### src/rtl/prog_seq_pkg.sv
// prog_seq_pkg
//   Shared types and default parameters for the program-series run
//   controller: the FSM state type, default PC/counter widths and the
//   default table of program base addresses.
package prog_seq_pkg;

    localparam int NUM_PROGS_DEF = 3;
    localparam int PC_W_DEF      = 10;
    localparam int CNT_W_DEF     = 16;

    // Entry [i] is the base address of program i (entry 0 is rightmost).
    localparam logic [NUM_PROGS_DEF-1:0][PC_W_DEF-1:0] PROG_BASE_DEF =
        {10'd512, 10'd256, 10'd0};

    typedef enum logic [2:0] {
        SEQ_IDLE   = 3'd0,
        SEQ_ARM    = 3'd1,
        SEQ_LAUNCH = 3'd2,
        SEQ_RUN    = 3'd3,
        SEQ_DONE   = 3'd4
    } seq_state_t;

endpackage

### src/rtl/prog_sequencer_sat_counter.sv
// sat_counter
//   Up-counter that sticks at all-ones instead of wrapping.
//   Ports:
//     clk_i    clock
//     rst_i    synchronous active-high reset (clears count)
//     clr_i    synchronous clear (clears count)
//     en_i     count enable
//     count_o  current count
//     sat_o    count has reached all-ones
module sat_counter #(
    parameter int W = 16
) (
    input  logic         clk_i,
    input  logic         rst_i,
    input  logic         clr_i,
    input  logic         en_i,
    output logic [W-1:0] count_o,
    output logic         sat_o
);

    logic [W-1:0] cnt_q;

    always_ff @(posedge clk_i) begin
        if (rst_i || clr_i) begin
            cnt_q <= '0;
        end else if (en_i && !(&cnt_q)) begin
            cnt_q <= cnt_q + 1'b1;
        end
    end

    assign count_o = cnt_q;
    // Saturation is simply "all ones", so no separate flag register is needed.
    assign sat_o   = &cnt_q;

endmodule

### src/rtl/prog_sequencer.sv
// prog_sequencer
//   Run controller for the instruction-fetch PC. Holds fetch while the host
//   asserts Start, launches the next program with a one-cycle absolute jump
//   to its base address on Start release, then passes the core's branches
//   through until Halt, counting cycles spent running.
//   Ports:
//     Clk, Reset         clock, synchronous active-high reset
//     Start              host request (level; launch on release)
//     Halt               core done decode (used in RUN only)
//     CoreBranchEn/CoreTarget  core taken-branch request and target
//     FetchHold          fetch unit Start (hold PC)
//     BranchEnOut/TargetOut    fetch unit BranchEn/Target
//     ProgIdx            index of current/last program
//     Done               program finished, held until next Start
//     CycleCount/CountSat      run-cycle count and its saturation flag
//
//   state  | meaning
//   IDLE   | after reset, fetch held, waiting for Start
//   ARM    | Start held high, fetch held
//   LAUNCH | one-cycle jump to PROG_BASE[ProgIdx]
//   RUN    | program executing, core branches passed through
//   DONE   | Halt seen, fetch held, waiting for next Start
module prog_sequencer import prog_seq_pkg::*; #(
    parameter int NUM_PROGS = NUM_PROGS_DEF,
    parameter int PC_W      = PC_W_DEF,
    parameter int CNT_W     = CNT_W_DEF,
    parameter logic [NUM_PROGS-1:0][PC_W-1:0] PROG_BASE = PROG_BASE_DEF
) (
    input  logic                         Clk,
    input  logic                         Reset,
    input  logic                         Start,
    input  logic                         Halt,
    input  logic                         CoreBranchEn,
    input  logic [PC_W-1:0]              CoreTarget,
    output logic                         FetchHold,
    output logic                         BranchEnOut,
    output logic [PC_W-1:0]              TargetOut,
    output logic [$clog2(NUM_PROGS)-1:0] ProgIdx,
    output logic                         Done,
    output logic [CNT_W-1:0]             CycleCount,
    output logic                         CountSat
);

    localparam int IDX_W = $clog2(NUM_PROGS);

    seq_state_t       state_q, state_d;
    logic [IDX_W-1:0] idx_q, idx_d;
    logic             cnt_clr;
    logic             cnt_en;

    always_comb begin
        state_d = state_q;
        idx_d   = idx_q;
        case (state_q)
            SEQ_IDLE:   if (Start) state_d = SEQ_ARM;
            SEQ_ARM:    if (!Start) state_d = SEQ_LAUNCH;
            SEQ_LAUNCH: state_d = SEQ_RUN;
            SEQ_RUN:    if (Halt) state_d = SEQ_DONE;
            SEQ_DONE: begin
                if (Start) begin
                    state_d = SEQ_ARM;
                    idx_d   = (idx_q == IDX_W'(NUM_PROGS - 1)) ? '0 : idx_q + 1'b1;
                end
            end
            default:    state_d = SEQ_IDLE;
        endcase
    end

    always_ff @(posedge Clk) begin
        if (Reset) begin
            state_q <= SEQ_IDLE;
            idx_q   <= '0;
        end else begin
            state_q <= state_d;
            idx_q   <= idx_d;
        end
    end

    // Clear on the edge that enters LAUNCH so the count covers RUN cycles only.
    assign cnt_clr = (state_q == SEQ_ARM) && !Start;
    assign cnt_en  = (state_q == SEQ_RUN);

    sat_counter #(
        .W (CNT_W)
    ) u_cycle_cnt (
        .clk_i   (Clk),
        .rst_i   (Reset),
        .clr_i   (cnt_clr),
        .en_i    (cnt_en),
        .count_o (CycleCount),
        .sat_o   (CountSat)
    );

    // LAUNCH and RUN are exclusive states, so the sequencer jump and the core
    // branch can never collide; Halt masks a same-cycle core branch.
    always_comb begin
        BranchEnOut = 1'b0;
        TargetOut   = '0;
        case (state_q)
            SEQ_LAUNCH: begin
                BranchEnOut = 1'b1;
                TargetOut   = PROG_BASE[idx_q];
            end
            SEQ_RUN: begin
                BranchEnOut = CoreBranchEn & ~Halt;
                TargetOut   = CoreTarget;
            end
            default: ;
        endcase
    end

    assign FetchHold = (state_q == SEQ_IDLE) || (state_q == SEQ_ARM) || (state_q == SEQ_DONE);
    assign Done      = (state_q == SEQ_DONE);
    assign ProgIdx   = idx_q;

endmodule

### config.mk
export PLATFORM = asap7
export DESIGN_NAME = prog_sequencer
export DESIGN_NICKNAME = d
export VERILOG_FILES = /design/src/rtl/prog_seq_pkg.sv /design/src/rtl/prog_sequencer_sat_counter.sv /design/src/rtl/prog_sequencer.sv
export SDC_FILE = /design/constraint.sdc
export NUM_CORES = 1
export LEC_CHECK = 0
export ABC_AREA = 1
export BUFFER_PORTS_ARGS = -buffer_cell BUFx2_ASAP7_75t_R
export CAP_MARGIN = 20
export CORE_AREA = 1 1 9.9 10.1
export CORNER = TC
export CTS_BUF_LIST = BUFx8_ASAP7_75t_R
export DETAILED_ROUTE_END_ITERATION = 12
export DIE_AREA = 0 0 10.9 11.1
export PLACE_DENSITY = 0.57
export SYNTH_ARGS = -nofsm -noshare
export SYNTH_HDL_FRONTEND = slang
export SYNTH_HIERARCHICAL = 1
export SYNTH_MINIMUM_KEEP_SIZE = 0
export SYNTH_SLANG_ARGS = --single-unit
### constraint.sdc
# times in ps, capacitances in fF
create_clock -name Clk -period 580 [get_ports Clk]
set_input_delay 116 -clock Clk [delete_from_list [all_inputs] [get_ports Clk]]
set_output_delay 116 -clock Clk [all_outputs]
set_load 2 [all_outputs]
==> results of run 1 <==
==> per-layer routing <==
layer | vias up | GRT usage
M7 | - | 0
M6 | 0 | 0
M5 | 0 | 0.0150
M4 | 26 | 0.0223
M3 | 65 | 0.0907
M2 | 826 | 0.0948
M1 | 682 | -
==> sequential cells by signal (all words and copies together) (netlist names) <==
register,count
ProgIdx,2
u_cycle_cnt/count_o,16
state_q,3
==> stage by stage <==
stage	utilization	worst slack, ps
2_1_floorplan	-	270
3_3_place_gp	0.346	207
3_5_place_dp	0.346	200
4_1_cts	0.353	177
5_1_grt	0.353	167
6_report	0.353	177
==> how the worst max path moves through the flow <==
| stage | slack (ps) | start | cells after the start | endpoint |
|---|---|---|---|---|
| CTS | 177 | u_cycle_cnt/count_o[1] | 6 | CountSat |
| floorplan | 270 | u_cycle_cnt/count_o[1] | 5 | CountSat |
| global route | 167 | u_cycle_cnt/count_o[1] | 6 | CountSat |
| detailed placement | 200 | state_q[0] | 7 | u_cycle_cnt/count_o[5] |
| finish | 177 | u_cycle_cnt/count_o[1] | 6 | CountSat |
| global placement | 207 | state_q[0] | 7 | u_cycle_cnt/count_o[5] |
==> kinds of logic after synthesis <==
logic type / Yosys count / share of synthesized area
xor+xnor: 2 / 0.0140
simple gates: 94 / 0.444
buf+inv: 36 / 0.0997
compound gates: 37 / 0.175
flops: 21 / 0.267
==> cell usage in the layout, fill, tap and decap left out, drive strengths merged, types with 3 or more instances in the layout <==
master	n
AND2	8
BUF	49
OA21	3
NAND3	4
NOR3	5
AND3	13
AOI21	17
AO21	9
DFFHQN	21
OAI21	6
NOR2	32
INV	29
NAND2	30
==> critical path: cells and delay by family, from the launching register on <==
kind / cells / cell delay [ps]
and+or+nand+nor: 4 / 121
DFF: 1 / 71
buffers and inverters: 2 / 45
==> power by group through the flow <==
| stage | clock network (mW) | logic [mW] | registers, mW |
|---|---|---|---|
| 5_1_grt | 0.0353 | 0.0206 | 0.0464 |
| 6_report | 0.0330 | 0.0196 | 0.0464 |
| 4_1_cts | 0.0338 | 0.0197 | 0.0465 |
| 3_3_place_gp | 0 | 0.0196 | 0.0479 |
| 3_5_place_dp | 0 | 0.0196 | 0.0480 |
| 2_1_floorplan | 0 | 0.0193 | 0.0462 |
==> final cells by class <==
type	count	area, um^2
Clock buffer	3	0.525
Clock inverter	1	0.0583
Fill cell	402	51.1
Inverter	28	1.33
Multi-Input combinational cell	133	14.5
Sequential cell	21	6.12
Tap cell	66	1.92
Timing Repair Buffer	46	3.35
==> summary.txt, run 1 <==
Clock tree
  • Total setup buffers inserted after CTS: 0
  • CTS max path bufs: 2
  • Cts hold-fix bufs: 0
  • Clk Latency, worst-skew pair: approximately 46 ps
  • CTS tree: done
  • H-tree Lvls: 1
  • Post-CTS sizing: 0
  • Root buf cell: BUFx8
  • Worst-path clk slew: 16 ps
  • Clk sinks: 21
  • Cts bufs inserted: 3

GRT
  • GRT Util Overall: 0.0458
  • Global-route wire length before repair: between 700 and 800 um
  • Total grt overflow: 0
  • Number of global-route vias before repair: 1668
  • Largest net degree at the start of global routing: 13

Synthesis
  • Synth cell count leaders: 26 x INVx1, 24 x NAND2x1, 21 x DFFHQNx1
  • Unique masters post-synth: 26
  • Synth Instances: 190
  • Most frequent cell after synthesis: INVx1
  • Syn Nets: approximately 210
  • Seq/Total Area, Yosys: 0.267
  • Ys flop type: DFFHQNx1
  • Synth warn: 33
  • Synth area leaders: DFFHQNx1 27%, NAND2x1 9.1%, AOI21x1 8.6%
  • Synth top area share: 0.267
  • Async S/R FF share, synth: 0
  • Post-Syn Area: approximately 23 um^2
  • Mapped Avg Cell Area: 0.121 um^2
  • Register bit total from synthesis: 21
  • Cell taking the most area after synthesis: DFFHQNx1

Finish
  • Nets: 248
  • Share of cells above drive strength 1: 0.371
  • Post-synthesis to final-layout area growth: 21.3%
  • Design Area, Final: 27.8 um^2
  • Finished Layout Cells: about 300
  • Diode count: 0

Worst setup path
  • Worst EP required: ~460 ps
  • CP cell instances: NOR2x2 > NAND2x2 > NOR2x2 > NAND2x2 > INVx6 > BUFx2
  • Worst EP arrival: 287 ps
  • Critical path class: reg -> out
  • Critical R2R Launch: state_q[0]
  • Worst R2R Path Depth: 7
  • Type of destination of the critical path: output port
  • Worst r2r dst: u_cycle_cnt/count_o[5]
  • CP max stage cell: DFFHQNx1
  • Crit start category: flip-flop
  • Critical path peak fanout: 10
  • Flop-to-flop setup slack: 205 ps
  • CP peak stage delay: approximately 70 ps

Placed design
  • Final HPWL DP: 363 um
  • Post-place instance area: 27.3 um^2
  • Gpl congestion: roughly 0.55
  • PortBufs: 46
  • Cells after DPL: 294

Detailed routing
  • Via/cell ratio: 5.37
  • Drt first pass iters: 4
  • M4 WL: 30 um
  • Via Count: approximately 1600
  • Initial DRC count: 31
  • Routed WL per cell: between 1 and 1.5 um
  • Final ANT Viol Nets: 0
  • Routed WL: between 400 and 500 um
  • Drt drc: 0
  • M3 Wirelength: between 200 and 250 um
  • WL M2: 173 um
  • Max layer used: M5

STA
  • RSZ-0062 raised after global routing: no
  • Period minus WS final: 403 ps
  • Final setup fails: 0
  • Fmax: ~2500 MHz
  • Period Utilization, post-route: 0.694
  • Final Hold Viols: 0
  • Fin. max-slew vios: 0
  • Worst rel slew slack: 0.610
  • Clock skew: 2.32 ps
  • Total negative setup slack: 0 ps
  • Tightest Pin Transition: 125 ps
  • Final hold slack: slightly below 60 ps

Power and ir drop
  • Sw power: just under 0.03 mW
  • Leak: 24.3 nW
  • Switching share of power: 0.298
  • Worst vdd ir: 1.44 mV
  • Combinational group share of total power: 0.198
  • Total Power: just under 0.1 mW
  • Internal power: 0.0695 mW
  • Power share of the sequential group: 0.469
  • Clock power frac: 0.333
  • Pwr per Cell Area: between 3000 and 4000 mW/mm^2

Floorplanning
  • Placement Rows: 33
  • Die H: 11.1 um
  • Core area: about 79 um^2
  • Starting Density: 0.291
  • Top Ports: 47
  • Overall die width: 10.9 um
  • Die area: 121 um^2

Min path
  • Endpoint, Worst Hold: u_cycle_cnt/count_o[9]
  • Worst min-delay path class: reg -> reg
  • Hold Path Origin: u_cycle_cnt/count_o[9]
  • Hold Path Depth: 1

Run status
  • Run status: finished clean

Run
  • Max cap viols: 0
Power figures use the tool's default switching activity.
==> run 2, diff against run 1 <==
ABC_AREA = 0   (was 1)
CORE_AREA = 1 1 8.9 9.1   (was 1 1 9.9 10.1)
DIE_AREA = 0 0 9.9 10.1   (was 0 0 10.9 11.1)
PLACE_DENSITY = 0.58   (was 0.57)
clock period = 380 ps   (was 580 ps; I/O delays follow)
==> run 2 against run 1 <==
Highest routed layer unchanged. Total power increased by 30%. Final cell count decreased by 13%. Final area decreased by 16%. Critical endpoint unchanged.
==> summary.txt, run 2 <==
Placed design
  • PortBufs: 46 (unchanged)
  • Gpl congestion: 0.500 (-9.6%)
  • Final HPWL DP: 278 um (-23%)
  • Cells after DPL: 254 (-14%)

Detailed routing
  • Routed WL per cell: 1.36 um (-6.2%)
  • Final ANT Viol Nets: 0 (unchanged)
  • Drt drc: 0 (unchanged)
  • Via/cell ratio: 5.57 (+3.7%)
  • Routed WL: 350 um (-19%)
  • Initial DRC count: 13 (-58%)
  • Drt first pass iters: 2 (-2)
  • Via Count: 1436 (-10%)

STA
  • Final Hold Viols: 0 (unchanged)
  • Fmax: approximately 3000 MHz
  • Final setup fails: 0 (unchanged)
  • RSZ-0062 raised after global routing: no
  • Period Utilization, post-route: 0.862
  • Period minus WS final: about 330 ps
  • Fin. max-slew vios: 0 (unchanged)
  • Clock skew: 2.13 ps (-0.190 ps)
  • Worst rel slew slack: 0.651 (+0.0415)
  • Tightest Pin Transition: 112 ps (-13.3 ps)
  • Total negative setup slack: 0 ps (unchanged)
  • Final hold slack: 63.8 ps (+5.46 ps)

Synthesis
  • Synth area leaders: DFFHQNx1 34%, AND2x2 6.7%, INVx1 6.0%
  • Post-Syn Area: 18.2 um^2 (-21%)
  • Unique masters post-synth: 26 (unchanged)
  • Most frequent cell after synthesis: INVx1
  • Cell taking the most area after synthesis: DFFHQNx1
  • Mapped Avg Cell Area: 0.118 um^2 (-2.3%)
  • Seq/Total Area, Yosys: 0.337 (+0.0702)
  • Synth Instances: 154 (-19%)
  • Synth top area share: 0.337 (+0.0702)
  • Syn Nets: 169 (-18%)
  • Async S/R FF share, synth: 0 (unchanged)
  • Synth warn: 33 (unchanged)
  • Ys flop type: DFFHQNx1
  • Register bit total from synthesis: 21 (unchanged)
  • Synth cell count leaders: 25 x INVx1, 21 x DFFHQNx1, 14 x AND2x2

GRT
  • Number of global-route vias before repair: 1328 (-20%)
  • Largest net degree at the start of global routing: 17 (+4)
  • Total grt overflow: 0 (unchanged)
  • Global-route wire length before repair: 571 um (-22%)
  • GRT Util Overall: 0.0430 (-0.00280)

Clock tree
  • CTS tree: done
  • Clk sinks: 21 (unchanged)
  • H-tree Lvls: 1 (unchanged)
  • Root buf cell: BUFx8
  • Cts hold-fix bufs: 0 (unchanged)
  • Total setup buffers inserted after CTS: 0 (unchanged)
  • Cts bufs inserted: 3 (unchanged)
  • Worst-path clk slew: 17 ps (about the same)
  • Post-CTS sizing: 0 (unchanged)
  • Clk Latency, worst-skew pair: 45 ps (about the same)
  • CTS max path bufs: 2 (unchanged)

Worst setup path
  • Worst EP required: 304 ps (-160 ps)
  • Critical path peak fanout: 6 (-4)
  • Crit start category: flip-flop
  • Type of destination of the critical path: output port
  • Critical path class: reg -> out
  • Worst EP arrival: 252 ps (-35 ps)

Power and ir drop
  • Worst vdd ir: 1.36 mV (-5.1%)
  • Pwr per Cell Area: 5530 mW/mm^2 (+56%)
  • Leak: 23.4 nW (-3.9%)

Floorplanning
  • Placement Rows: 29 (-12%)
  • Starting Density: 0.296 (+0.00548)
  • Die H: 10.1 um (-9.0%)
  • Die area: 100 um^2 (-17%)
  • Overall die width: 9.90 um (-9.2%)
  • Top Ports: 47 (unchanged)
  • Core area: 61.3 um^2 (-22%)

Finish
  • Max FFs per register: 16 (unchanged)
  • Nets: 216 (-13%)
  • Diode count: 0 (unchanged)
  • Share of cells above drive strength 1: 0.475 (+0.104)
  • Post-synthesis to final-layout area growth: 28.5%
  • Commonest non-fill, non-tap cells in the layout: 46 x BUFx2, 25 x INVx1, 21 x DFFHQNx1, 14 x AND2x2, 12 x AND3x1
  • Core Util, Final: 0.381 (+0.0278)
  • Commonest non-fill, non-tap cell in the layout: BUFx2
  • Finished Layout Cells: 258 (-13%)

Min path
  • Worst min-delay path class: reg -> reg

Run
  • Max cap viols: 0 (unchanged)

Run status
  • Run status: finished clean
[run 2: critical path, stage by stage (launching register included)]
cell and delay [ps]:
DFFHQNx1 74, OR4x1 59, NOR2x1 26, AND2x2 25, BUFx2 21
[run 2: area by class of cell]
type	count	area (um^2)
Clock inverter	1	0.0583
Inverter	26	1.18
Sequential cell	21	6.12
Multi-Input combinational cell	99	10.1
Clock buffer	3	0.525
Tap cell	58	1.69
Fill cell	328	38.0
Timing Repair Buffer	50	3.70
[run 2: where the power goes]
group | leakage (nW) | switching, mW | internal [mW]
Combinational | 18.0 | 0.00673 | 0.00634
Sequential | 4.60 | 0.000451 | 0.0662
Clock | 0.767 | 0.0218 | 0.0276
[run 2: path summary, 6_finish.rpt]
kind                                               from                       to  slack, ps  cells past startpoint
worst max-delay path             u_cycle_cnt/count_o[8]                 CountSat         52                      4
worst min-delay path            u_cycle_cnt/count_o[15]  u_cycle_cnt/count_o[15]         64                      1
worst max register to register               state_q[0]   u_cycle_cnt/count_o[9]         76                      7
worst min register to register  u_cycle_cnt/count_o[15]  u_cycle_cnt/count_o[15]         64                      1
[run 2: per-layer routing]
metal,vias to the layer above,part of all wire,wire length [um],global-route usage
M7,-,0,0,0
M6,0,0,0,0
M5,0,0.060,21,0.0198
M4,29,0.094,33,0.0215
M3,76,0.42,146,0.0775
M2,724,0.42,148,0.0930
M1,607,-,-,-
[run 2: logic make-up (layout without fill, tap and decap cells)]
group / count (synthesis) / after routing / synth area share
buffers and inverters: 34 / 80 / 0.109
XOR/XNOR: 3 / 3 / 0.0273
AND/OR/NAND/NOR: 67 / 67 / 0.345
flip-flops: 21 / 21 / 0.337
AO/OA/AOI/OAI: 29 / 29 / 0.181
[run 2: through the flow]
| step | power, mW | setup slack (ps) | cell area (um^2) |
|---|---|---|---|
| 5_1_grt | 0.132 | 44.5 | 23.3 |
| 3_3_place_gp | 0.0821 | 77.4 | 22.8 |
| 3_5_place_dp | 0.0820 | 73.8 | 22.8 |
| 6_report | 0.129 | 52.3 | 23.3 |
| 2_1_floorplan | 0.0778 | 72.4 | 18.2 |
| 4_1_cts | 0.130 | 51.2 | 23.3 |
